This design was run with modified .lib files in place of the original ASAP7 PDK's. Gate delays, capacitances and power were changed (see the excerpt below), so these are not the results of the original ASAP7. The PDK's .lef, .gds and wire RC files are unchanged.

## src/rtl/tx_packet_fifo_pkg.sv

```systemverilog
// Shared character definitions for the transmit packet FIFO.
// A boundary (control) character is any character with its top bit set.
package tx_fifo_pkg;

  localparam int unsigned DEFAULT_DATA_W = 9;

  localparam logic [DEFAULT_DATA_W-1:0] EOP = 9'h100;
  localparam logic [DEFAULT_DATA_W-1:0] EEP = 9'h101;

  function automatic logic isBoundary(input logic [DEFAULT_DATA_W-1:0] c);
    return c[DEFAULT_DATA_W-1];
  endfunction

endpackage

```

## src/rtl/tx_packet_fifo_if.sv

```systemverilog
// Write/read/status bundle between the reply builder, the FIFO and the link transmitter.
interface tx_packet_fifo_if
  import tx_fifo_pkg::*;
#(
  parameter int unsigned DATA_W = DEFAULT_DATA_W,
  parameter int unsigned DEPTH  = 64
);
  localparam int unsigned CNT_W = $clog2(DEPTH) + 1;

  logic              flush;
  logic              writeEnable;
  logic [DATA_W-1:0] dataIn;
  logic              full;
  logic              almostFull;
  logic              overflow;
  logic              readEnable;
  logic [DATA_W-1:0] dataOut;
  logic              dataValid;
  logic              empty;
  logic [CNT_W-1:0]  level;
  logic [CNT_W-1:0]  packetCount;
  logic              packetAvail;

  modport master (
    output flush, writeEnable, dataIn, readEnable,
    input  full, almostFull, overflow, dataOut, dataValid, empty, level, packetCount, packetAvail
  );

  modport slave (
    input  flush, writeEnable, dataIn, readEnable,
    output full, almostFull, overflow, dataOut, dataValid, empty, level, packetCount, packetAvail
  );

endinterface

```

## src/rtl/tx_packet_fifo_ram_2p.sv

```systemverilog
// Simple dual-port storage: synchronous write, registered synchronous read, no reset.
module fifo_ram_2p #(
  parameter int unsigned DATA_W = 9,
  parameter int unsigned DEPTH  = 64
) (
  input  logic                     clk,
  input  logic                     we,
  input  logic [$clog2(DEPTH)-1:0] waddr,
  input  logic [DATA_W-1:0]        wdata,
  input  logic                     re,
  input  logic [$clog2(DEPTH)-1:0] raddr,
  output logic [DATA_W-1:0]        rdata
);

  logic [DATA_W-1:0] mem [DEPTH];

  always_ff @(posedge clk) begin
    if (we) mem[waddr] <= wdata;
    if (re) rdata <= mem[raddr];
  end

endmodule

```

## src/rtl/tx_packet_fifo.sv

```systemverilog
// Transmit character FIFO with fill level, almost-full, sticky overflow, flush
// and a count of packet-boundary characters currently held.
module tx_packet_fifo
  import tx_fifo_pkg::*;
#(
  parameter int unsigned DATA_W       = DEFAULT_DATA_W,
  parameter int unsigned DEPTH        = 64,
  parameter int unsigned AFULL_THRESH = DEPTH - 4
) (
  input  logic           clk,
  input  logic           rst,
  tx_packet_fifo_if.slave bus
);

  localparam int unsigned ADDR_W = $clog2(DEPTH);
  localparam int unsigned CNT_W  = ADDR_W + 1;

  logic [ADDR_W-1:0] wr_ptr, rd_ptr;
  logic [CNT_W-1:0]  level_q, level_n;
  logic [CNT_W-1:0]  pkt_q, pkt_n;
  logic              full_q, empty_q, afull_q, ovf_q, valid_q, avail_q;
  logic              seen_q;
  logic [DEPTH-1:0]  ctrl_bits;
  logic [DATA_W-1:0] ram_q;
  logic              wr_acc, rd_acc, wr_bnd, rd_bnd;

  // Acceptance and next-state level/boundary count; flush overrides everything.
  always_comb begin
    wr_acc  = bus.writeEnable && !full_q && !bus.flush;
    rd_acc  = bus.readEnable && !empty_q && !bus.flush;
    wr_bnd  = wr_acc && isBoundary(bus.dataIn);
    rd_bnd  = rd_acc && ctrl_bits[rd_ptr];
    level_n = level_q;
    pkt_n   = pkt_q;
    if (bus.flush) begin
      level_n = '0;
      pkt_n   = '0;
    end else begin
      if (wr_acc && !rd_acc)      level_n = level_q + CNT_W'(1);
      else if (rd_acc && !wr_acc) level_n = level_q - CNT_W'(1);
      if (wr_bnd && !rd_bnd)      pkt_n = pkt_q + CNT_W'(1);
      else if (rd_bnd && !wr_bnd) pkt_n = pkt_q - CNT_W'(1);
    end
  end

  // Control-flag shadow so the boundary count can drop on the read edge itself.
  always_ff @(posedge clk) begin
    if (wr_acc) ctrl_bits[wr_ptr] <= bus.dataIn[DATA_W-1];
  end

  always_ff @(posedge clk or posedge rst) begin
    if (rst) begin
      wr_ptr  <= '0;
      rd_ptr  <= '0;
      level_q <= '0;
      pkt_q   <= '0;
      full_q  <= 1'b0;
      empty_q <= 1'b1;
      afull_q <= 1'b0;
      avail_q <= 1'b0;
      ovf_q   <= 1'b0;
      valid_q <= 1'b0;
      seen_q  <= 1'b0;
    end else begin
      wr_ptr  <= bus.flush ? '0 : (wr_acc ? wr_ptr + ADDR_W'(1) : wr_ptr);
      rd_ptr  <= bus.flush ? '0 : (rd_acc ? rd_ptr + ADDR_W'(1) : rd_ptr);
      level_q <= level_n;
      pkt_q   <= pkt_n;
      full_q  <= (level_n == CNT_W'(DEPTH));
      empty_q <= (level_n == '0);
      afull_q <= (level_n >= CNT_W'(AFULL_THRESH));
      avail_q <= (pkt_n != '0);
      ovf_q   <= !bus.flush && (ovf_q || (bus.writeEnable && full_q));
      valid_q <= rd_acc;
      seen_q  <= seen_q || rd_acc;
    end
  end

  fifo_ram_2p #(
    .DATA_W (DATA_W),
    .DEPTH  (DEPTH)
  ) u_ram (
    .clk   (clk),
    .we    (wr_acc),
    .waddr (wr_ptr),
    .wdata (bus.dataIn),
    .re    (rd_acc),
    .raddr (rd_ptr),
    .rdata (ram_q)
  );

  // The RAM output register has no reset; mask it until the first read after reset.
  assign bus.dataOut     = seen_q ? ram_q : '0;
  assign bus.dataValid   = valid_q;
  assign bus.full        = full_q;
  assign bus.empty       = empty_q;
  assign bus.almostFull  = afull_q;
  assign bus.overflow    = ovf_q;
  assign bus.level       = level_q;
  assign bus.packetCount = pkt_q;
  assign bus.packetAvail = avail_q;

endmodule

```

## src/flat_wrapper.sv

```systemverilog
// flat-port wrapper written by rule: the top's interface ports become plain ports
module tx_packet_fifo_flat import tx_fifo_pkg::*;
#(
  parameter int unsigned DATA_W       = DEFAULT_DATA_W,
  parameter int unsigned DEPTH        = 64,
  parameter int unsigned AFULL_THRESH = DEPTH - 4
)
  (clk, rst, bus_flush, bus_writeEnable, bus_dataIn, bus_readEnable, bus_full, bus_almostFull, bus_overflow, bus_dataOut, bus_dataValid, bus_empty, bus_level, bus_packetCount, bus_packetAvail);
  tx_packet_fifo_if #(.DATA_W(DATA_W), .DEPTH(DEPTH)) bus_i ();
  input  logic clk;
  input  logic rst;
  input wire logic [$bits(bus_i.flush)-1:0] bus_flush;
  input wire logic [$bits(bus_i.writeEnable)-1:0] bus_writeEnable;
  input wire logic [$bits(bus_i.dataIn)-1:0] bus_dataIn;
  input wire logic [$bits(bus_i.readEnable)-1:0] bus_readEnable;
  output wire logic [$bits(bus_i.full)-1:0] bus_full;
  output wire logic [$bits(bus_i.almostFull)-1:0] bus_almostFull;
  output wire logic [$bits(bus_i.overflow)-1:0] bus_overflow;
  output wire logic [$bits(bus_i.dataOut)-1:0] bus_dataOut;
  output wire logic [$bits(bus_i.dataValid)-1:0] bus_dataValid;
  output wire logic [$bits(bus_i.empty)-1:0] bus_empty;
  output wire logic [$bits(bus_i.level)-1:0] bus_level;
  output wire logic [$bits(bus_i.packetCount)-1:0] bus_packetCount;
  output wire logic [$bits(bus_i.packetAvail)-1:0] bus_packetAvail;
  assign bus_i.flush = bus_flush;
  assign bus_i.writeEnable = bus_writeEnable;
  assign bus_i.dataIn = bus_dataIn;
  assign bus_i.readEnable = bus_readEnable;
  assign bus_full = bus_i.full;
  assign bus_almostFull = bus_i.almostFull;
  assign bus_overflow = bus_i.overflow;
  assign bus_dataOut = bus_i.dataOut;
  assign bus_dataValid = bus_i.dataValid;
  assign bus_empty = bus_i.empty;
  assign bus_level = bus_i.level;
  assign bus_packetCount = bus_i.packetCount;
  assign bus_packetAvail = bus_i.packetAvail;
  tx_packet_fifo #(.DATA_W(DATA_W), .DEPTH(DEPTH), .AFULL_THRESH(AFULL_THRESH)) u_core (.clk(clk), .rst(rst), .bus(bus_i));
endmodule
```

## config.mk

```make
export PLATFORM = asap7
export DESIGN_NAME = tx_packet_fifo_flat
export DESIGN_NICKNAME = d
export VERILOG_FILES = /design/src/rtl/tx_packet_fifo_pkg.sv /design/src/rtl/tx_packet_fifo_if.sv /design/src/rtl/tx_packet_fifo_ram_2p.sv /design/src/rtl/tx_packet_fifo.sv /design/src/flat_wrapper.sv
export SDC_FILE = /design/constraint.sdc
export NUM_CORES = 1
export LEC_CHECK = 0
export BC_NLDM_LIB_FILES = /design/modified/asap7sc7p5t_AO_RVT_FF_nldm_211120.lib /design/modified/asap7sc7p5t_INVBUF_RVT_FF_nldm_220122.lib /design/modified/asap7sc7p5t_OA_RVT_FF_nldm_211120.lib /design/modified/asap7sc7p5t_SIMPLE_RVT_FF_nldm_211120.lib /design/modified/asap7sc7p5t_SEQ_RVT_FF_nldm_220123.lib
export BUFFER_PORTS_ARGS = -buffer_cell BUFx2_ASAP7_75t_R
export CORE_MARGIN = 0.5
export CORE_UTILIZATION = 40
export CORNER = BC
export CTS_BUF_LIST = BUFx2_ASAP7_75t_R BUFx4_ASAP7_75t_R BUFx8_ASAP7_75t_R
export CTS_CLUSTER_DIAMETER = 5
export DETAILED_ROUTE_END_ITERATION = 8
export GPL_ROUTABILITY_DRIVEN = 1
export GPL_TIMING_DRIVEN = 0
export HOLD_SLACK_MARGIN = 6.0
export PLACE_DENSITY = 0.67
export SYNTH_ARGS = -nofsm -noshare
export SYNTH_HDL_FRONTEND = slang
export SYNTH_SLANG_ARGS = --single-unit
```

## constraint.sdc

```tcl
# times in ps, capacitances in fF
create_clock -name clk -period 206 [get_ports clk]
set_input_delay 10.3 -clock clk [delete_from_list [all_inputs] [get_ports clk]]
set_output_delay 10.3 -clock clk [all_outputs]
set_load 3 [all_outputs]
```

## asap7_excerpts/config.mk

```make
# Some lines of asap7/config.mk
# The design's config.mk overrides what is set with ?=.
export DONT_USE_CELLS          = *x1p*_ASAP7* *xp*_ASAP7*
export DONT_USE_CELLS          += SDF* ICG*
export IO_PLACER_H             ?= M4
export IO_PLACER_V             ?= M5
export PLACE_DENSITY ?= 0.60
export MIN_ROUTING_LAYER       ?= M2
export MIN_CLK_ROUTING_LAYER   ?= M4
export MAX_ROUTING_LAYER       ?= M7
```

## asap7_excerpts/tech.lef

```lef
# Some lines of asap7/lef/asap7_tech_1x_201209.lef
LAYER M1
  TYPE ROUTING ;
  DIRECTION VERTICAL ;
  PITCH 0.036 ;
  WIDTH 0.018 ;
END M1
LAYER M2
  TYPE ROUTING ;
  DIRECTION HORIZONTAL ;
  WIDTH 0.018 ;
  PITCH 0.045 0.036 ;
END M2
LAYER M3
  TYPE ROUTING ;
  DIRECTION VERTICAL ;
  PITCH 0.036 ;
  WIDTH 0.018 ;
END M3
LAYER M4
  TYPE ROUTING ;
  DIRECTION HORIZONTAL ;
  PITCH 0.048 ;
  WIDTH 0.024 ;
END M4
LAYER M5
  TYPE ROUTING ;
  DIRECTION VERTICAL ;
  PITCH 0.048 ;
  WIDTH 0.024 ;
END M5
LAYER M6
  TYPE ROUTING ;
  DIRECTION HORIZONTAL ;
  PITCH 0.064 ;
  WIDTH 0.032 ;
END M6
LAYER M7
  TYPE ROUTING ;
  DIRECTION VERTICAL ;
  PITCH 0.064 ;
  WIDTH 0.032 ;
  TYPE ROUTING ;
  DIRECTION VERTICAL ;
END M7
# Some lines of asap7/lef/asap7sc7p5t_28_R_1x_220121a.lef
SITE asap7sc7p5t
  CLASS CORE ;
  SIZE 0.054 BY 0.270 ;
END asap7sc7p5t
```

## asap7_excerpts/setRC.tcl

```tcl
# Some lines of asap7/setRC.tcl
# kohm/um and fF/um, for estimates until the routed wires are extracted.
set_layer_rc -layer M2 -resistance 4.62311E-02 -capacitance 1.84542E-01
set_layer_rc -layer M3 -resistance 3.63251E-02 -capacitance 1.53955E-01
set_layer_rc -layer M4 -resistance 2.03083E-02 -capacitance 1.89434E-01
set_layer_rc -layer M5 -resistance 1.93005E-02 -capacitance 1.71593E-01
set_layer_rc -layer M6 -resistance 1.18619E-02 -capacitance 1.76146E-01
set_layer_rc -layer M7 -resistance 1.25311E-02 -capacitance 1.47030E-01
set_wire_rc -signal -resistance 3.23151E-02 -capacitance 1.73323E-01
set_wire_rc -clock -resistance 5.13971E-02 -capacitance 1.44549E-01
```

## asap7_excerpts/modified/cells.lib

```liberty
/* modified .lib (not the original values) */
/* An excerpt, not the whole library; the values are the modified ones that the flow read. It holds,
   for a selection of cell families, the type with the most instances after synthesis (run 1). Some
   cells of the worst setup path after synthesis (run 1) are included. Some of that path's arcs have
   their delay table, with only the index points near the path's slews and loads. Of an arc's
   conditions, only those that set its delay on the path are kept. The other tables are samples, cut
   to their first index points. Units and nominal conditions, the same in each file, are given once.
   Everything else is left out. */
/* /design/modified/asap7sc7p5t_AO_RVT_FF_nldm_211120.lib (modified) */
library (asap7sc7p5t_AO_RVT_FF_nldm_211120) {
  delay_model : table_lookup;
  capacitive_load_unit (1,ff);
  leakage_power_unit : "1pW";
  time_unit : "1ps";
  voltage_unit : "1V";
  input_threshold_pct_fall : 50;
  input_threshold_pct_rise : 50;
  nom_voltage : 0.77;
  output_threshold_pct_fall : 50;
  output_threshold_pct_rise : 50;
  slew_lower_threshold_pct_fall : 10;
  slew_lower_threshold_pct_rise : 10;
  slew_upper_threshold_pct_fall : 90;
  slew_upper_threshold_pct_rise : 90;
  lu_table_template (delay_template_7x7_x1) {
    variable_1 : input_net_transition;
    variable_2 : total_output_net_capacitance;
  }
  power_lut_template (power_template_7x7_x1) {
    variable_1 : input_transition_time;
    variable_2 : total_output_net_capacitance;
  }
  cell (AO21x1_ASAP7_75t_R) {
    area : 0.08748;
    leakage_power () {
      value : 210.779;
    }
    pin (Y) {
      direction : output;
      function : "(A1 * A2) + (B)";
      internal_power () {
        related_pin : "B";
        when : "(!A1 * !A2)";
        rise_power (power_template_7x7_x1) {
          index_1 ("5, 10, 20");
          index_2 ("0.72, 1.44, 2.88");
          values ( \
            "0.113352, 0.118685, 0.12331", \
            "0.10791, 0.112298, 0.117084", \
            "0.104723, 0.1087, 0.113755" \
          );
        }
      }
    }
    pin (A1) {
      direction : input;
      capacitance : 0.607608;
    }
    pin (A2) {
      direction : input;
      capacitance : 0.62149;
    }
    pin (B) {
      direction : input;
      capacitance : 0.621774;
    }
  }
  cell (AOI22x1_ASAP7_75t_R) {
    area : 0.1458;
    pin (Y) {
      direction : output;
      function : "(!A1 * !B1) + (!A1 * !B2) + (!A2 * !B1) + (!A2 * !B2)";
      timing () {
        related_pin : "A2";
        timing_sense : negative_unate;
        timing_type : combinational;
        when : "(A1 * !B1 * B2)";
        cell_rise (delay_template_7x7_x1) {
          index_1 ("5, 10, 20");
          index_2 ("0.72, 1.44");
          values ( \
            "5.68398, 7.01352", \
            "6.69384, 7.95002", \
            "8.37372, 9.96581" \
          );
        }
      }
    }
    pin (A1) {
      direction : input;
      capacitance : 1.17493;
    }
    pin (A2) {
      direction : input;
      capacitance : 1.30826;
    }
    pin (B1) {
      direction : input;
      capacitance : 1.08113;
    }
    pin (B2) {
      direction : input;
      capacitance : 1.22359;
    }
  }
}
/* /design/modified/asap7sc7p5t_INVBUF_RVT_FF_nldm_220122.lib (modified) */
library (asap7sc7p5t_INVBUF_RVT_FF_nldm_211120) {
  lu_table_template (delay_template_7x7_x1) {
    variable_1 : input_net_transition;
    variable_2 : total_output_net_capacitance;
  }
  cell (BUFx2_ASAP7_75t_R) {
    area : 0.0729;
    leakage_power () {
      value : 135.687;
    }
    pin (Y) {
      direction : output;
      function : "A";
      timing () {
        related_pin : "A";
        timing_sense : positive_unate;
        timing_type : combinational;
        cell_rise (delay_template_7x7_x1) {
          index_1 ("5, 10");
          index_2 ("11.52, 23.04");
          values ( \
            "21.8756, 34.2321", \
            "23.1207, 35.4738" \
          );
        }
      }
    }
    pin (A) {
      direction : input;
      capacitance : 0.646287;
    }
  }
  cell (INVx1_ASAP7_75t_R) {
    area : 0.04374;
    leakage_power () {
      value : 42.7272;
    }
    pin (Y) {
      direction : output;
      function : "!A";
      timing () {
        related_pin : "A";
        timing_sense : negative_unate;
        timing_type : combinational;
        cell_fall (delay_template_7x7_x1) {
          index_1 ("20, 40");
          index_2 ("1.44, 2.88, 5.76");
          values ( \
            "9.24578, 13.0666, 19.3368", \
            "11.8452, 17.0118, 24.7974" \
          );
        }
      }
    }
    pin (A) {
      direction : input;
      capacitance : 0.731576;
    }
  }
}
/* /design/modified/asap7sc7p5t_OA_RVT_FF_nldm_211120.lib (modified) */
library (asap7sc7p5t_OA_RVT_FF_nldm_211120) {
  lu_table_template (delay_template_7x7_x1) {
    variable_1 : input_net_transition;
    variable_2 : total_output_net_capacitance;
  }
  cell (OA21x2_ASAP7_75t_R) {
    area : 0.10206;
    leakage_power () {
      value : 243.89;
    }
    pin (Y) {
      direction : output;
      function : "(A1 * B) + (A2 * B)";
    }
    pin (A1) {
      direction : input;
      capacitance : 0.649275;
    }
    pin (A2) {
      direction : input;
      capacitance : 0.680915;
    }
    pin (B) {
      direction : input;
      capacitance : 0.668137;
    }
  }
  cell (OA31x2_ASAP7_75t_R) {
    area : 0.2187;
    pin (Y) {
      direction : output;
      function : "(A1 * B1) + (A2 * B1) + (A3 * B1)";
      timing () {
        related_pin : "B1";
        timing_sense : positive_unate;
        timing_type : combinational;
        when : "(A1 * A2 * !A3)";
        cell_fall (delay_template_7x7_x1) {
          index_1 ("5, 10, 20");
          index_2 ("1.44, 2.88");
          values ( \
            "10.6124, 12.1194", \
            "11.5819, 13.0888", \
            "13.453, 14.9506" \
          );
        }
      }
    }
    pin (A1) {
      direction : input;
      capacitance : 1.0257;
    }
    pin (A2) {
      direction : input;
      capacitance : 1.03022;
    }
    pin (A3) {
      direction : input;
      capacitance : 1.21662;
    }
    pin (B1) {
      direction : input;
      capacitance : 0.583972;
    }
  }
}
/* /design/modified/asap7sc7p5t_SIMPLE_RVT_FF_nldm_211120.lib (modified) */
library (asap7sc7p5t_SIMPLE_RVT_FF_nldm_250407) {
  lu_table_template (delay_template_7x7) {
    variable_1 : input_net_transition;
    variable_2 : total_output_net_capacitance;
  }
  power_lut_template (power_template_7x7) {
    variable_1 : input_transition_time;
    variable_2 : total_output_net_capacitance;
  }
  cell (AND2x2_ASAP7_75t_R) {
    area : 0.08748;
    cell_leakage_power : 174.554;
    leakage_power () {
      value : 174.554;
    }
    pin (Y) {
      direction : output;
      function : "(A * B)";
      timing () {
        related_pin : "A";
        timing_sense : positive_unate;
        timing_type : combinational;
        cell_rise (delay_template_7x7) {
          index_1 ("5, 10");
          index_2 ("1.44, 2.88");
          values ( \
            "7.76969, 9.1001", \
            "8.2883, 9.61743" \
          );
        }
      }
    }
    pin (A) {
      direction : input;
      capacitance : 0.605114;
    }
    pin (B) {
      direction : input;
      capacitance : 0.617402;
    }
  }
  cell (NAND2x1_ASAP7_75t_R) {
    area : 0.08748;
    cell_leakage_power : 112.455;
    leakage_power () {
      value : 112.455;
    }
    pin (Y) {
      direction : output;
      function : "(!A) + (!B)";
      timing () {
        related_pin : "A";
        timing_sense : negative_unate;
        timing_type : combinational;
        cell_rise (delay_template_7x7) {
          index_1 ("10, 20");
          index_2 ("1.44, 2.88, 5.76");
          values ( \
            "6.38859, 8.58301, 12.8804", \
            "8.2269, 10.5078, 14.8131" \
          );
        }
      }
    }
    pin (A) {
      direction : input;
      capacitance : 1.3703;
    }
    pin (B) {
      direction : input;
      capacitance : 1.3723;
    }
  }
  cell (NOR2x1_ASAP7_75t_R) {
    area : 0.08748;
    cell_leakage_power : 95.4156;
    leakage_power () {
      value : 95.4156;
    }
    pin (Y) {
      direction : output;
      function : "(!A * !B)";
      timing () {
        related_pin : "A";
        timing_sense : negative_unate;
        timing_type : combinational;
        cell_rise (delay_template_7x7) {
          index_1 ("5, 10, 20");
          index_2 ("0.72, 1.44, 2.88");
          values ( \
            "4.8051, 6.14292, 8.75952", \
            "5.6682, 7.04872, 9.67841", \
            "6.78015, 8.42611, 11.3481" \
          );
        }
      }
      internal_power () {
        related_pin : "B";
        rise_power (power_template_7x7) {
          index_1 ("5, 10, 20");
          index_2 ("0.72, 1.44");
          values ( \
            "0.483705, 0.494883", \
            "0.471276, 0.480547", \
            "0.46908, 0.473784" \
          );
        }
      }
    }
    pin (A) {
      direction : input;
      capacitance : 1.27464;
    }
    pin (B) {
      direction : input;
      capacitance : 1.2919;
    }
  }
  cell (OR2x2_ASAP7_75t_R) {
    area : 0.08748;
    pin (Y) {
      direction : output;
      function : "(A) + (B)";
      timing () {
        related_pin : "B";
        timing_sense : positive_unate;
        timing_type : combinational;
        cell_rise (delay_template_7x7) {
          index_1 ("20, 40, 80");
          index_2 ("1.44, 2.88, 5.76");
          values ( \
            "9.44423, 10.686, 12.8842", \
            "11.4921, 12.7673, 15.001", \
            "14.1882, 15.5238, 17.7953" \
          );
        }
      }
    }
    pin (A) {
      direction : input;
      capacitance : 0.72339;
    }
    pin (B) {
      direction : input;
      capacitance : 0.720773;
    }
  }
  cell (OR3x1_ASAP7_75t_R) {
    area : 0.08748;
    cell_leakage_power : 192.938;
    leakage_power () {
      value : 192.938;
    }
    pin (Y) {
      direction : output;
      function : "(A) + (B) + (C)";
    }
    pin (A) {
      direction : input;
      capacitance : 0.823656;
    }
    pin (B) {
      direction : input;
      capacitance : 0.772616;
    }
    pin (C) {
      direction : input;
      capacitance : 0.814298;
    }
  }
  cell (TIEHIx1_ASAP7_75t_R) {
    area : 0.04374;
    cell_leakage_power : 1.87672;
    leakage_power () {
      value : 1.87672;
    }
    pin (H) {
      direction : output;
      function : "1";
    }
  }
  cell (XNOR2x2_ASAP7_75t_R) {
    area : 0.16038;
    cell_leakage_power : 330.341;
    leakage_power () {
      value : 330.341;
    }
    pin (Y) {
      direction : output;
      function : "(A * B) + (!A * !B)";
      timing () {
        related_pin : "A";
        timing_sense : non_unate;
        timing_type : combinational;
        cell_rise (delay_template_7x7) {
          index_1 ("5, 10, 20");
          index_2 ("1.44, 2.88");
          values ( \
            "17.8324, 19.7823", \
            "18.826, 20.7806", \
            "20.5651, 22.5172" \
          );
        }
      }
    }
    pin (A) {
      direction : input;
      capacitance : 1.48267;
    }
    pin (B) {
      direction : input;
      capacitance : 1.38965;
    }
  }
}
/* /design/modified/asap7sc7p5t_SEQ_RVT_FF_nldm_220123.lib (modified) */
library (asap7sc7p5t_SEQ_RVT_FF_nldm_220123) {
  lu_table_template (delay_template_7x7) {
    variable_1 : input_net_transition;
    variable_2 : total_output_net_capacitance;
  }
  power_lut_template (passive_power_template_7x1) {
    variable_1 : input_transition_time;
  }
  cell (DFFASRHQNx1_ASAP7_75t_R) {
    area : 0.37908;
    pin (QN) {
      direction : output;
      function : "IQN";
      timing () {
        related_pin : "CLK";
        timing_sense : non_unate;
        timing_type : rising_edge;
        cell_fall (delay_template_7x7) {
          index_1 ("5, 10");
          index_2 ("0.72, 1.44, 2.88, 5.76");
          values ( \
            "20.0873, 22.2424, 25.7161, 31.0144", \
            "20.93, 23.0878, 26.562, 31.8587" \
          );
        }
      }
    }
    pin (CLK) {
      direction : input;
      capacitance : 0.49812;
    }
    pin (D) {
      direction : input;
      capacitance : 0.617195;
    }
    pin (RESETN) {
      direction : input;
      capacitance : 0.79488;
    }
    pin (SETN) {
      direction : input;
      capacitance : 1.15282;
    }
    ff (IQN,IQNN) {
      clear : "!SETN";
      clocked_on : "CLK";
      next_state : "!D";
      preset : "!RESETN";
    }
  }
  cell (DFFHQNx1_ASAP7_75t_R) {
    area : 0.2916;
    leakage_power () {
      value : 339.071;
    }
    pin (QN) {
      direction : output;
      function : "IQN";
    }
    pin (CLK) {
      direction : input;
      capacitance : 0.51679;
      internal_power () {
        when : "(!D * !QN)";
        fall_power (passive_power_template_7x1) {
          index_1 ("5, 10, 20");
          values ( \
            "0.489058, 0.485111, 0.481597" \
          );
        }
      }
    }
    pin (D) {
      direction : input;
      capacitance : 0.615136;
    }
    ff (IQN,IQNN) {
      clocked_on : "CLK";
      next_state : "!D";
    }
  }
}
```

(results with the modified .lib)
Word-level counts from Yosys, hierarchy flattened
Memories as Yosys holds them, arrays and structs flattened. A register that Yosys moved wholly into a read port is not among the register bits.
Cells that the tools add are included.
Storage, ports and cells
  output and inout port bits: 29
  flip-flop bits (word level): 97
  RAM bits: 576
  word-level logic and storage cells: 68
  memories kept: 1
Operators by class
  mux-type cells: 18
  magnitude comparators: 4
  add/subtract/negate cells: 6
  reductions and logical operators: 26
  eq/ne operators: 1
Memory list
  u_core.u_ram.mem: words 64, width 9, rd ports 1, clocked after memory_dff 1, wr ports 1, line tx_packet_fifo_ram_2p.sv:15  | logic [DATA_W-1:0] mem [DEPTH];
Operator list (number)
  64-bit bitwise mux: 1
  7-bit 2-to-1 mux: 6
  6-bit 2-to-1 mux: 4
  7-bit by 1-bit adder with 7-bit output, second input constant: 2
  6-bit by 7-bit < comparator with 1-bit output, second input constant: 2
  7-bit by 1-bit subtractor with 7-bit output, second input constant: 2
  1-bit logical AND: 13
  6-bit by 1-bit adder with 6-bit output, second input constant: 2
  9-bit 2-to-1 mux: 1
  7-bit == test, second input constant: 1
  7-bit by 6-bit >= comparator with 1-bit output, second input constant: 1
  1-bit logical NOT: 7
  7-bit logical NOT: 1
  7-bit nonzero test: 1
  1-bit binary-select mux with 6-bit select: 1
  1-bit demux with 6-bit select: 1
  6-bit by 1-bit >= comparator with 1-bit output, second input constant: 1
  1-bit 2-to-1 mux: 4
  2-bit nonzero test: 2
  1-bit logical OR: 2

Logic depth before layout (Yosys ltp)
Gate-level depths: netlist (run 1).
  depth after elaboration: 10
  depth in mapped cells: 14
  mapped depth without buffers: 10

Hierarchy
Synthesis (run 1) repeated with hierarchy kept, for this count alone.
Unflattened totals
  cells, all modules: 3777
  area, all modules: 484.012 um2
Modules (own cells, without submodules)
  fifo_ram_2p: times used 1, cells an instance 3149, seq. area each 170.586 um2, area each 402.743 um2
  tx_packet_fifo: times used 1, cells an instance 628, seq. area each 31.172 um2, area each 81.269 um2

Least setup slack after synthesis (run 1)
No wires, ideal clock.
  kind: register -> register
  from: register u_core.empty_q (netlist: u_core.bus.empty)
  to: register u_core.avail_q (netlist: u_core.bus.packetAvail)
  library setup time: 2.7 ps
  cell stages (with the launch flop): 14
  setup slack: 22.0 ps
  arrival: 181.3 ps
  period minus slack after synthesis: 184.0 ps
  cells stage by stage: DFFASRHQNx1 > NAND2x1 > OR2x2 > BUFx2 > INVx1 > OA31x2 > AOI22x1 > AO32x1 > BUFx6f > BUFx6f > NAND2x1 > OA211x2 > AO211x2 > OR4x1
On the way
  cells in the longest elaborated chain, start to end: 9
  elaborated cells on any way between the ends: 11
  classes of those cells: mux (3); reduce/logical (8)
RTL lines
  start: declaration: line tx_packet_fifo.sv:21  | logic full_q, empty_q, afull_q, ovf_q, valid_q, avail_q;
  start signal: assignment: line tx_packet_fifo.sv:70  | empty_q <= (level_n == '0);
  1-bit logical NOT (*): line tx_packet_fifo.sv:30  | rd_acc = bus.readEnable && !empty_q && !bus.flush;
  1-bit logical AND (*) (2 in series): line tx_packet_fifo.sv:30
  1-bit logical AND (*): line tx_packet_fifo.sv:32  | rd_bnd = rd_acc && ctrl_bits[rd_ptr];
  1-bit logical AND or 1-bit logical NOT (tied branches): line tx_packet_fifo.sv:42, tx_packet_fifo.sv:41
  7-bit 2-to-1 mux or 1-bit logical AND (tied branches): line tx_packet_fifo.sv:42, tx_packet_fifo.sv:41
  7-bit 2-to-1 mux (*): line tx_packet_fifo.sv:41  | if (wr_bnd && !rd_bnd) pkt_n = pkt_q + CNT_W'(1);
  7-bit 2-to-1 mux (*): line tx_packet_fifo.sv:35  | if (bus.flush) begin
  7-bit nonzero test (*): line tx_packet_fifo.sv:72  | avail_q <= (pkt_n != '0);
  end signal: assignment: line tx_packet_fifo.sv:72
  end: declaration: line tx_packet_fifo.sv:21
Every way passes the cells marked *; elsewhere a longest branch is shown, timed or not.
A chain may end at the register's enable or synchronous reset.

Worst setup path in the final report (run 1)
  from: register u_core.rd_ptr[1]
  to: register u_core.avail_q (netlist: u_core.bus.packetAvail)
On the way
  cells in the longest elaborated chain, start to end: 8
  elaborated cells on any way between the ends: 10
  classes of those cells: mux (5); reduce/logical (5)
RTL lines
  start: declaration: line tx_packet_fifo.sv:18  | logic [ADDR_W-1:0] wr_ptr, rd_ptr;
  start signal: assignment: line tx_packet_fifo.sv:66  | rd_ptr <= bus.flush ? '0 : (rd_acc ? rd_ptr + ADDR_W'(1) : rd_ptr);
  1-bit binary-select mux with 6-bit select (*): line tx_packet_fifo.sv:32
  1-bit 2-to-1 mux (implied by the code) (*): line tx_packet_fifo.sv:32
  1-bit logical AND (*): line tx_packet_fifo.sv:32
  1-bit logical AND or 1-bit logical NOT (tied branches): line tx_packet_fifo.sv:42, tx_packet_fifo.sv:41
  7-bit 2-to-1 mux or 1-bit logical AND (tied branches): line tx_packet_fifo.sv:42, tx_packet_fifo.sv:41
  7-bit 2-to-1 mux (*): line tx_packet_fifo.sv:41
  7-bit 2-to-1 mux (*): line tx_packet_fifo.sv:35
  7-bit nonzero test (*): line tx_packet_fifo.sv:72
Every way passes the cells marked *; elsewhere a longest branch is shown, timed or not. The select of a mux whose other input is x is not followed.

Use of the excerpt's cells after synthesis (run 1)
Cells by type
  AO21x1: number 638, total area 55.812 um2
  DFFHQNx1: number 585, total area 170.586 um2
  NOR2x1: number 504, total area 44.090 um2
  BUFx2: number 288, total area 20.995 um2
  NAND2x1: number 152, total area 13.297 um2
  AND2x2: number 140, total area 12.247 um2
  OA21x2: number 138, total area 14.084 um2
  INVx1: number 64, total area 2.799 um2
  OR3x1: number 45, total area 3.937 um2
  OR2x2: number 39, total area 3.412 um2
  DFFASRHQNx1: number 33, total area 12.510 um2
  XNOR2x2: number 15, total area 2.406 um2
  OA31x2: number 2, total area 0.437 um2
  AOI22x1: number 2, total area 0.292 um2
  TIEHIx1: number 1, total area 0.044 um2
  types not in the excerpt (22): number 375, total area 47.633 um2
  total: number 3021, total area 404.580 um2

Worst setup path after synthesis (run 1), arc by arc
No wires, ideal clock.
Start of the path
  kind: register -> register
  clock arrival at the launching flip-flop: 0.0 ps
Arc by arc
  DFFASRHQNx1: arc CLK -> QN, edge in and out rise -> fall, slew at the input 0.0 ps, fanout 3, output load 2.76 fF, arc delay 24.6 ps, arrival at the output 24.6 ps
  NAND2x1: arc A -> Y, edge in and out fall -> rise, slew at the input 14.4 ps, fanout 7, output load 5.65 fF, arc delay 13.6 ps, arrival at the output 38.1 ps
  OR2x2: arc B -> Y, edge in and out rise -> rise, slew at the input 21.9 ps, fanout 1, output load 0.65 fF, arc delay 9.0 ps, arrival at the output 47.1 ps
  BUFx2: arc A -> Y, edge in and out rise -> rise, slew at the input 3.2 ps, fanout 10, output load 11.59 fF, arc delay 21.5 ps, arrival at the output 68.6 ps
  INVx1: arc A -> Y, edge in and out rise -> fall, slew at the input 30.0 ps, fanout 3, output load 1.88 fF, arc delay 11.9 ps, arrival at the output 80.5 ps
  OA31x2: arc B1 -> Y, edge in and out fall -> fall, slew at the input 14.7 ps, fanout 1, output load 1.31 fF, arc delay 12.3 ps, arrival at the output 92.8 ps
  AOI22x1: arc A2 -> Y, edge in and out fall -> rise, slew at the input 5.2 ps, fanout 1, output load 0.48 fF, arc delay 5.3 ps, arrival at the output 98.1 ps
  AO32x1: arc B1 -> Y, edge in and out rise -> rise, slew at the input 7.5 ps, fanout 1, output load 1.49 fF, arc delay 13.9 ps, arrival at the output 112.1 ps
  BUFx6f: arc A -> Y, edge in and out rise -> rise, slew at the input 9.8 ps, fanout 9, output load 8.78 fF, arc delay 12.9 ps, arrival at the output 125.0 ps
  BUFx6f: arc A -> Y, edge in and out rise -> rise, slew at the input 9.9 ps, fanout 10, output load 12.16 fF, arc delay 14.3 ps, arrival at the output 139.2 ps
  NAND2x1: arc A -> Y, edge in and out rise -> fall, slew at the input 12.6 ps, fanout 2, output load 1.73 fF, arc delay 5.1 ps, arrival at the output 144.4 ps
  OA211x2: arc A2 -> Y, edge in and out fall -> fall, slew at the input 6.3 ps, fanout 2, output load 1.51 fF, arc delay 12.7 ps, arrival at the output 157.1 ps
  AO211x2: arc B -> Y, edge in and out fall -> fall, slew at the input 6.4 ps, fanout 1, output load 0.79 fF, arc delay 11.0 ps, arrival at the output 168.0 ps
  OR4x1: arc D -> Y, edge in and out fall -> fall, slew at the input 4.2 ps, fanout 1, output load 0.61 fF, arc delay 13.2 ps, arrival at the output 181.3 ps
End of the path
  arrival: 181.3 ps
  data required time: 203.3 ps
  setup slack: 22.0 ps

(results with the modified .lib)
==> results of run 1 <==
repair_timing:
| item | in CTS | in global routing |
|---|---|---|
| setup endpoints to repair | 11 | 10 |
| hold endpoints to repair | 525 | 0 |
| setup buffers | 0 | 3 |
| cloned | 1 | 1 |
| pin swaps | 0 | 1 |
| hold buffers | 55 | 0 |
| resized for setup | 13 | 24 |
worst max-delay path, stage by stage (launching register included):
cell and delay [ps]:
DFFASRHQNx1 23, BUFx6f 14, INVx6 11, BUFx6f 15, OA211x2 14, OA33x2 16
AO221x1 14, AO32x1 18, BUFx6f 14, OR4x1 16, OA211x2 15, AO211x2 11
OR4x1 13
per-stage QoR:
step           hold slack, ps  setup TNS (ps)
2_1_floorplan            18.7               0
3_3_place_gp             19.3           -48.8
3_5_place_dp             19.4           -48.9
4_1_cts                  6.23          -0.850
5_1_grt                  9.58           -1.94
6_report                 9.96           -1.72
final cells by class:
| class | count | area (µm²) | area share |
|---|---|---|---|
| buffer | 296 | 22.6 | 0.0508 |
| clock buffer | 105 | 17.6 | 0.0394 |
| clock inverter | 55 | 5.58 | 0.0125 |
| inverter | 65 | 2.97 | 0.00668 |
| multi-input combinational | 2040 | 197 | 0.442 |
| sequential | 618 | 183 | 0.411 |
| tap | 293 | 8.54 | 0.0192 |
| tie | 33 | 1.44 | 0.00324 |
| timing repair buffer | 94 | 6.95 | 0.0156 |
kinds of logic after synthesis:
kind of cell | synth area share
AND/OR/NAND/NOR | 0.211
flip-flops | 0.453
XOR/XNOR | 0.00595
other | 0.000108
buffers and inverters | 0.0615
AO/OA/AOI/OAI | 0.269
final timing paths:
check,start,end,slack (ps),cells after the start
max,u_core.rd_ptr[1],u_core.bus.packetAvail,-2,12
max in group asynchronous,rst,u_core.bus.empty,154,2
max reg2reg,u_core.rd_ptr[1],u_core.bus.packetAvail,-2,12
min,rst,u_core.bus.full,10,2
min in group clk,bus_dataIn[4],u_core.u_ram.mem[28][4],12,5
min reg2reg,u_core.u_ram.rdata[8],u_core.u_ram.rdata[8],19,1
cell usage in the layout, fill, tap and decap left out, types with 15 or more instances in the layout:
| master | n |
|---|---|
| AO21x1 | 638 |
| DFFHQNx1 | 585 |
| NOR2x1 | 503 |
| BUFx2 | 370 |
| AO221x1 | 154 |
| NAND2x1 | 152 |
| AND2x2 | 138 |
| OA21x2 | 138 |
| BUFx8 | 97 |
| OA211x2 | 76 |
| INVx1 | 60 |
| AND3x1 | 58 |
| OR3x1 | 45 |
| OR2x2 | 39 |
| DFFASRHQNx1 | 33 |
| TIEHIx1 | 33 |
| INVx4 | 22 |
| BUFx3 | 17 |
| OAI21x1 | 17 |
| OR4x1 | 17 |
| XNOR2x2 | 15 |
| INVx2 | 15 |
metal layers:
metal / vias to the layer above / track usage / part of all wire / routed length (µm)
M1: 10800 / - / - / -
M2: 16852 / 0.308 / 0.36 / 4350
M3: 2319 / 0.255 / 0.46 / 5560
M4: 257 / 0.0528 / 0.15 / 1820
M5: 6 / 0.0268 / 0.024 / 293
M6: 0 / 0 / 0.00042 / 5
M7: - / 0 / 0 / 0
power breakdown:
part	switching (W)	internal [W]	total, W
combinational	0.00119	0.000744	0.00193
sequential	0.000178	0.00321	0.00339
clock	0.00208	0.00189	0.00397
total	0.00345	0.00585	0.00929
state kept, by name, summed over array words and instances, names as in the netlist:
name                    flops
u_core.rd_ptr               6
u_core.seen_q               1
u_core.bus.packetAvail      1
u_core.bus.dataValid        1
u_core.bus.level            7
u_core.wr_ptr               6
u_core.u_ram.mem          513
u_core.ctrl_bits           63
u_core.bus.almostFull       1
u_core.bus.empty            1
u_core.bus.full             1
u_core.bus.packetCount      7
u_core.bus.overflow         1
u_core.u_ram.rdata          9
==> run metrics, run 1 <==
Via density around 8.4; final setup skew 4.95 ps; Rel. slew slack 0.385; status complete, but fails checks; Max-Cap Viols 0; CTS sink count about 600; RSZ-0062 raised after global routing true; leakage power slightly above 600 nW; vias in the first global route roughly 25k; WL/cell 3.34 µm; Synth Register Bits between 600 and 700; die area about 1100 µm²; CTS tree built; Boundary Pins 43; Setup Viol. Count Final 1; CP Class flip-flop to flip-flop; placer congestion estimate 0.639; DRT Wirelength 12000 µm; DP Cell Count approximately 3.4k; CP max FO 10; first-pass GRT wire length between 15000 and 20000 µm; Fillers 5028; # rows 117; Synth area leader DFFHQNx1; Final Power 0.00929 W; most instantiated library cell after synthesis AO21x1; latest clock arrival within the worst-skew pair 60 ps; Worst VDD drop 11.5 mV; Seq/Total Area, Yosys 0.453; final hold violation count 0; failing checks setup timing; P per Cell Area 20900 nW/µm²; worst hold path type primary input to asynchronous set/reset pin; top_reg_cell synth DFFHQNx1; required time worst endpoint 262 ps; total number of vias 30.2k; drt first pass iters 4; Mapped Cells about 3.0k; H-tree levels 3; largest net degree at the start of global routing 34; synth warn 1; Max Clock Freq 4810 MHz; root buffer cell BUFx8; Post-DP HPWL 8320 µm; DP Area 417 µm²; critical path endpoint category flip-flop; height of the chip 32.8 µm; Clock Tree Buf Depth 3; Final Cell Area 446 µm²; Pins Over Slew Limit 0; Post-DRT Antenna Nets 0; Core ar. roughly 1000 µm²; CTS Buf Count between 80 and 90; synth top area cells DFFHQNx1 (42%), AO21x1 (14%), NOR2x1 (11%); GRT Overall Usage 0.131; nets approximately 3.2k; total inserted antenna cells 0; Final Non-Filler Cells 3599; Die W between 30 and 40 µm; Residual DRC 0; starting density of the core 0.403; Core Util, Final 0.444; Worst-path clk slew 9 ps; Yosys cell types 37; post-synth top area share 0.422; gr ovfl total 0; crit path time final 208 ps; Area Growth Syn to Fin 10.1%; share of post-route cells with drive strength above 1 0.296; average size of a mapped cell 0.134 µm²; cell area after synthesis 405 µm²; Crit path arrival time 263 ps; most common library cells after synthesis AO21x1 (638), DFFHQNx1 (585), NOR2x1 (504); FFs w/ async S/R, synth 0.0534; startpoint types flip-flop; PnR worst setup slack -1.72 ps; final period utilization 1.01; First DRT Iteration DRCs around 900; number of port buffers 34; worst-margin pin slew between 150 and 200 ps; pre-CTS WS -7.26 ps
No activity file was read; power rests on OpenSTA's default activity.
==> run 2, diff against run 1 <==
--- a/config.mk
+++ b/config.mk
@@ -7,6 +7,8 @@
 export LEC_CHECK = 0
 export BC_NLDM_LIB_FILES = /design/modified/asap7sc7p5t_AO_RVT_FF_nldm_211120.lib /design/modified/asap7sc7p5t_INVBUF_RVT_FF_nldm_220122.lib /design/modified/asap7sc7p5t_OA_RVT_FF_nldm_211120.lib /design/modified/asap7sc7p5t_SIMPLE_RVT_FF_nldm_211120.lib /design/modified/asap7sc7p5t_SEQ_RVT_FF_nldm_220123.lib
 export BUFFER_PORTS_ARGS = -buffer_cell BUFx2_ASAP7_75t_R
+export CELL_PAD_IN_SITES_DETAIL_PLACEMENT = 1
+export CELL_PAD_IN_SITES_GLOBAL_PLACEMENT = 2
 export CORE_MARGIN = 0.5
 export CORE_UTILIZATION = 40
 export CORNER = BC
@@ -16,7 +18,7 @@
 export GPL_ROUTABILITY_DRIVEN = 1
 export GPL_TIMING_DRIVEN = 0
 export HOLD_SLACK_MARGIN = 6.0
-export PLACE_DENSITY = 0.67
+export PLACE_DENSITY = 0.87
 export SYNTH_ARGS = -nofsm -noshare
 export SYNTH_HDL_FRONTEND = slang
 export SYNTH_SLANG_ARGS = --single-unit
(results with the modified .lib)
==> run metrics, run 2 (synthesis gave the netlist of run 1 again) <==
Max Clock Freq 4800 MHz; Rel. slew slack 0.368; # rows 117; most common cell after layout, fill and taps aside AO21x1; CP Class flip-flop to flip-flop; Clock Tree Buf Depth 3; final period utilization 1.01; status complete, but fails checks; final hold violation count 0; setup slack, reg-to-reg -2 ps; crit path time final ~210 ps; most frequent cells in the layout AO21x1 (638), DFFHQNx1 (585), NOR2x1 (503); P per Cell Area 21200 nW/µm²; vias in the first global route 27.5k; CTS sink count 618; biggest regs u_core.u_ram.mem (513), u_core.ctrl_bits (63), u_core.u_ram.rdata (9); worst-margin pin slew between 200 and 250 ps; total number of vias 31.3k; startpoint types flip-flop; worst hold path type primary input to asynchronous set/reset pin; first-pass GRT wire length approximately 18000 µm; largest net degree at the start of global routing 34; number of port buffers 34; Area Growth Syn to Fin 10.7%; Post-DRT Antenna Nets 0; Max-Cap Viols 0; Via density 8.66; CP max FO 8; required time worst endpoint 263 ps; WL/cell ~3.6 µm; critical path endpoint category flip-flop; First DRT Iteration DRCs ~750; Boundary Pins 43; Die W approximately 33 µm; share of post-route cells with drive strength above 1 0.299; starting density of the core 0.403; DRT Wirelength about 13000 µm; nets between 3k and 4k; drt first pass iters 7; die area 1080 µm²; Multi-input gate area 197 µm²; worst hold slack 10.8 ps; CTS tree built; PnR worst setup slack -2.42 ps; CTS Buf Count 89; DP Area 417 µm²; height of the chip 32.8 µm; Reg area 183 µm²; Final Cell Area 448 µm²; Fillers slightly above 6k; total inserted antenna cells 0; latest clock arrival within the worst-skew pair ~63 ps; final setup skew 7.22 ps; Post-DP HPWL 9250 µm; number of flip-flops in the largest register between 500 and 600; Crit path arrival time 265 ps; placer congestion estimate 0.629; Worst VDD drop 9.21 mV; Biggest register u_core.u_ram.mem; H-tree levels 3; failing checks setup timing; Core ar. 1000 µm²; GRT Overall Usage 0.142; leakage power approximately 630 nW; Pins Over Slew Limit 0; Residual DRC 0; root buffer cell BUFx8; RSZ-0062 raised after global routing true; Setup Viol. Count Final 1; gr ovfl total 0; Worst-path clk slew 10 ps
run 2: final timing paths:
| check | cells after the start | endpoint | from |
|---|---|---|---|
| max | 13 | u_core.bus.packetAvail | u_core.rd_ptr[1] |
| min | 2 | u_core.bus.overflow | rst |
| max reg2reg | 13 | u_core.bus.packetAvail | u_core.rd_ptr[1] |
| min reg2reg | 1 | u_core.u_ram.rdata[8] | u_core.u_ram.rdata[8] |
| max in group asynchronous | 2 | u_core.bus.empty | rst |
| min in group clk | 5 | u_core.u_ram.mem[27][6] | bus_dataIn[6] |
run 2: layer usage:
metal  wire length, µm  GRT usage  up-vias
M1                   -          -    10819
M2                4710      0.330    17846
M3                6320      0.291     2365
M4                1780     0.0453      216
M5                 264     0.0233       10
M6                  10   0.000642        0
M7                   0          0        -
run 2: area by class of cell:
| type | count | share of cell area |
|---|---|---|
| Buffer | 296 | 0.0517 |
| Clock buffer | 110 | 0.0409 |
| Clock inverter | 56 | 0.0128 |
| Inverter | 65 | 0.00670 |
| Multi-Input combinational cell | 2040 | 0.440 |
| Sequential cell | 618 | 0.409 |
| Tap cell | 293 | 0.0191 |
| Tie cell | 33 | 0.00322 |
| Timing Repair Buffer | 99 | 0.0170 |
| Timing Repair inverter | 1 | 0.000195 |
run 2: what timing repair did:
item	in CTS	in global routing
setup buffers	2	7
cloned	1	4
endpoints found under the setup margin	13	9
hold buffers	52	0
endpoints found under the hold margin	508	0
resized for setup	27	33
pin swaps	1	12
run 2: worst max-delay path, cell delays in order, from the launching register on:
cell	delay (ps)
DFFASRHQNx1	23
BUFx6f	16
BUFx12f	14
AND2x4	7
AO21x1	13
OA22x2	11
OA22x2	11
AO221x1	14
AO32x1	19
BUFx6f	15
OR4x1	14
OA211x2	16
AO211x2	11
OR4x1	13
run 2: report_power, final:
part | switching (W) | internal, W
logic | 0.00124 | 0.000766
registers | 0.000177 | 0.00321
clock network | 0.00212 | 0.00197
total | 0.00354 | 0.00595
run 2: per-stage QoR:
| stage | setup slack, ps | util | TNS [ps] | instances | total power (W) |
|---|---|---|---|---|---|
| final | -2.42 | 0.447 | -2.42 | 3611 | 0.00949 |
| after global routing | -4.76 | 0.447 | -4.87 | 3611 | 0.00969 |
| after CTS | -1.06 | 0.445 | -1.06 | 3600 | 0.00941 |
| after detailed placement | -14.5 | 0.416 | -93.7 | 3380 | 0.00535 |
| after global placement | -13.3 | 0.416 | -81.1 | 3380 | 0.00532 |
| after floorplan | 22.0 | - | 0 | 3053 | 0.00485 |
==> run 3, diff against run 2 <==
--- a/config.mk
+++ b/config.mk
@@ -18,7 +18,10 @@
 export GPL_ROUTABILITY_DRIVEN = 1
 export GPL_TIMING_DRIVEN = 0
 export HOLD_SLACK_MARGIN = 6.0
-export PLACE_DENSITY = 0.87
+export PLACE_DENSITY = 0.88
 export SYNTH_ARGS = -nofsm -noshare
 export SYNTH_HDL_FRONTEND = slang
+export SYNTH_HIERARCHICAL = 1
+export SYNTH_MINIMUM_KEEP_SIZE = 0
 export SYNTH_SLANG_ARGS = --single-unit
+export TNS_END_PERCENT = 50
(results with the modified .lib)
==> run metrics, run 3 <==
synth top area cells DFFHQNx1 (39%), AO21x1 (8.9%), NAND2x1 (7.3%); synth warn 34; reg-to-reg startpoint u_core/rd_ptr[0]; Residual DRC 0; Boundary Pins 43; Pins Over Slew Limit 0; final setup skew 4.97 ps; root buffer cell BUFx8; setup_tns 0 ps; total inserted antenna cells 0; WL/cell 3.40 µm; required time worst endpoint approximately 260 ps; height of the chip 35.8 µm; vias in the first global route 32.1k; H-tree levels 3; leakage power 750 nW; Final Cell Area 532 µm²; Hold Path Origin bus_dataIn[0]; CP max-delay cell DFFASRHQNx1; Synth Register Bits 682; Routed M2 length approximately 5700 µm; Post-DRT Antenna Nets 0; crit path time final between 200 and 250 ps; Rel. slew slack 0.399; First DRT Iteration DRCs 823; placer congestion estimate 0.619; critical path endpoint category flip-flop; first-pass GRT wire length 21000 µm; Yosys cell types 44; Largest stage delay, worst path between 30 and 40 ps; cell family with most CP delay buffers and inverters; cell area after synthesis 484 µm²; status finished clean; CP max FO 10; worst setup path start u_core/rd_ptr[0]; Post-DP HPWL 10800 µm; Clock Tree Buf Depth 3; die area 1280 µm²; worst hold path type primary input to flip-flop; Mapped Cells about 3.8k; final period utilization 0.997; Biggest register u_core/u_ram/mem; CTS Buf Count 108; Worst Path Buf+Inv 5; most common cell after layout, fill and taps aside DFFHQNx1; number of flip-flops in the largest register between 500 and 600; GRT Overall Usage 0.139; Worst VDD drop 7.11 mV; Area Growth Syn to Fin 9.88%; setup slack, reg-to-reg 0.6 ps; compound-cell area share of the yosys netlist 0.263; biggest regs u_core/u_ram/mem (576), u_core/ctrl_bits (64), u_core/u_ram/rdata (9); CTS sink count between 600 and 700; CTS tree built; # rows 128; RSZ-0062 raised after global routing true; Crit path arrival time 262 ps; Fillers 7593; most instantiated library cell after synthesis DFFHQNx1; Max Clock Freq 4870 MHz; number of port buffers 34; drt first pass iters 5; post-synthesis adder-cell area fraction 0; xor/xnor share of the synthesized area 0.00765; Max-Cap Viols 0; most common library cells after synthesis DFFHQNx1 (649), AO21x1 (493), NAND2x1 (405); CP dominant cell by count BUFx12f; WHS Path Cells 5; Worst-path clk slew 9 ps; largest net degree at the start of global routing 34; Cell Chain, Critical Path INVx3 -> BUFx12f -> BUFx12f -> INVx2 -> BUFx2 -> OAI21x1 -> AO221x1 -> OA221x2 -> AO31x2 -> OA222x2; CP Class flip-flop to flip-flop; nets 4041; final hold violation count 0; FFs w/ async S/R, synth 0.0484; Setup Viol. Count Final 0; DRT Wirelength 15100 µm; Via density a little over 8; Die W around 36 µm; starting density of the core 0.403; Core ar. between 1000 and 1500 µm²; R2R cell count 10; latest clock arrival within the worst-skew pair 63 ps; worst-margin pin slew 192 ps; most frequent cells in the layout DFFHQNx1 (649), AO21x1 (493), NAND2x1 (404); r2r endpoint u_core/u_ram/rdata[3]; WL M4 approximately 1800 µm; gr ovfl total 0; Synth area leader DFFHQNx1; share of post-route cells with drive strength above 1 0.350; M3 routed WL between 7000 and 8000 µm; startpoint types flip-flop; Multi-input gate area 242 µm²; top_reg_cell synth DFFHQNx1; P per Cell Area ~22000 nW/µm²; simple-gate share of the synthesized area 0.230; Reg area 202 µm²; post-synth top area share 0.391; Seq/Total Area, Yosys 0.417; largest family of logic cells by synthesized area compound AO/OA/AOI/OAI gates; DP Area 497 µm²; total number of vias between 30k and 40k; average size of a mapped cell roughly 0.13 µm²; Hold Path End u_core/u_ram/mem[17][0]
[run 3: cell count changes in the layout (fill, tap and decap cells not counted), moves of 47 or more]
cell	before	now
AND3x1	58	116
AO21x1	638	493
AO221x1	154	41
BUFx3	23	70
DFFHQNx1	585	649
INVx1	60	276
NAND2x1	151	404
NOR2x1	503	364
OA211x2	76	223
OA21x2	138	256
OAI21x1	17	98
OR2x2	39	87
OR3x1	45	95
[run 3: worst register-to-register path, stage delays in order (launching register included)]
cell         delay, ps
DFFASRHQNx1         31
INVx3               14
BUFx12f             16
BUFx12f             24
INVx2               18
BUFx2               28
OAI21x1             10
AO221x1             17
OA221x2             18
AO31x2              14
OA222x2             12
[run 3: cell type report]
type | instances | share of cell area
Clock inverter | 72 | 0.0117
Clock buffer | 126 | 0.0399
Sequential cell | 682 | 0.379
Timing Repair inverter | 1 | 0.0000822
Multi-Input combinational cell | 2468 | 0.455
Timing Repair Buffer | 112 | 0.0156
Buffer | 333 | 0.0534
Inverter | 288 | 0.0242
Tie cell | 33 | 0.00271
Tap cell | 321 | 0.0176
[run 3: worst max-delay path by stage]
| stage | end | slack (ps) | cells past startpoint |
|---|---|---|---|
| finish | u_core/u_ram/rdata[3] | 0.6 | 10 |
| global route | u_core/bus.packetAvail | -2 | 11 |
| CTS | u_core/u_ram/mem[4][4] | 0.3 | 9 |
| detailed placement | u_core/u_ram/mem[59][7] | -13 | 9 |
| global placement | u_core/u_ram/mem[59][7] | -12 | 9 |
| floorplan | u_core/u_ram/mem[39][7] | 22 | 10 |
[run 3: through the flow]
stage,total power [W],instances,hold slack (ps),util,setup slack [ps]
floorplan,0.00622,3809,16.4,-,22.1
global placement,0.00689,4164,23.6,0.414,-11.7
detailed placement,0.00690,4164,23.6,0.414,-12.5
CTS,0.0115,4432,6.16,0.442,0.291
global route,0.0119,4436,7.28,0.443,-2.49
finish,0.0117,4436,11.9,0.443,0.616
[run 3: power breakdown]
part           internal (W)  total, W  switching [W]
clock               0.00229   0.00468        0.00239
sequential          0.00355   0.00371       0.000159
combinational       0.00130   0.00328        0.00198
total               0.00713    0.0117        0.00453
[run 3: cell families after synthesis]
family / count (synthesis)
xor+xnor: 23
compound gates: 1190
buf+inv: 626
simple gates: 1255
flops: 682
other cells: 1
[run 3: what timing repair did]
action / CTS / global route
endpoints found under the setup margin: 227 / 102
pin swaps: 0 / 6
gates cloned: 0 / 3
setup buffers: 1 / 6
hold endpoints to repair: 592 / 0
resized for setup: 12 / 39
hold buffers: 69 / 0
[run 3: per-layer routing]
layer / vias to the layer above / GRT usage / share of wire
M1: 13154 / - / -
M2: 20900 / 0.325 / 0.38
M3: 2340 / 0.282 / 0.48
M4: 286 / 0.0414 / 0.12
M5: 2 / 0.0287 / 0.026
M6: 2 / 0 / 0
M7: - / 0.000348 / 0.00026
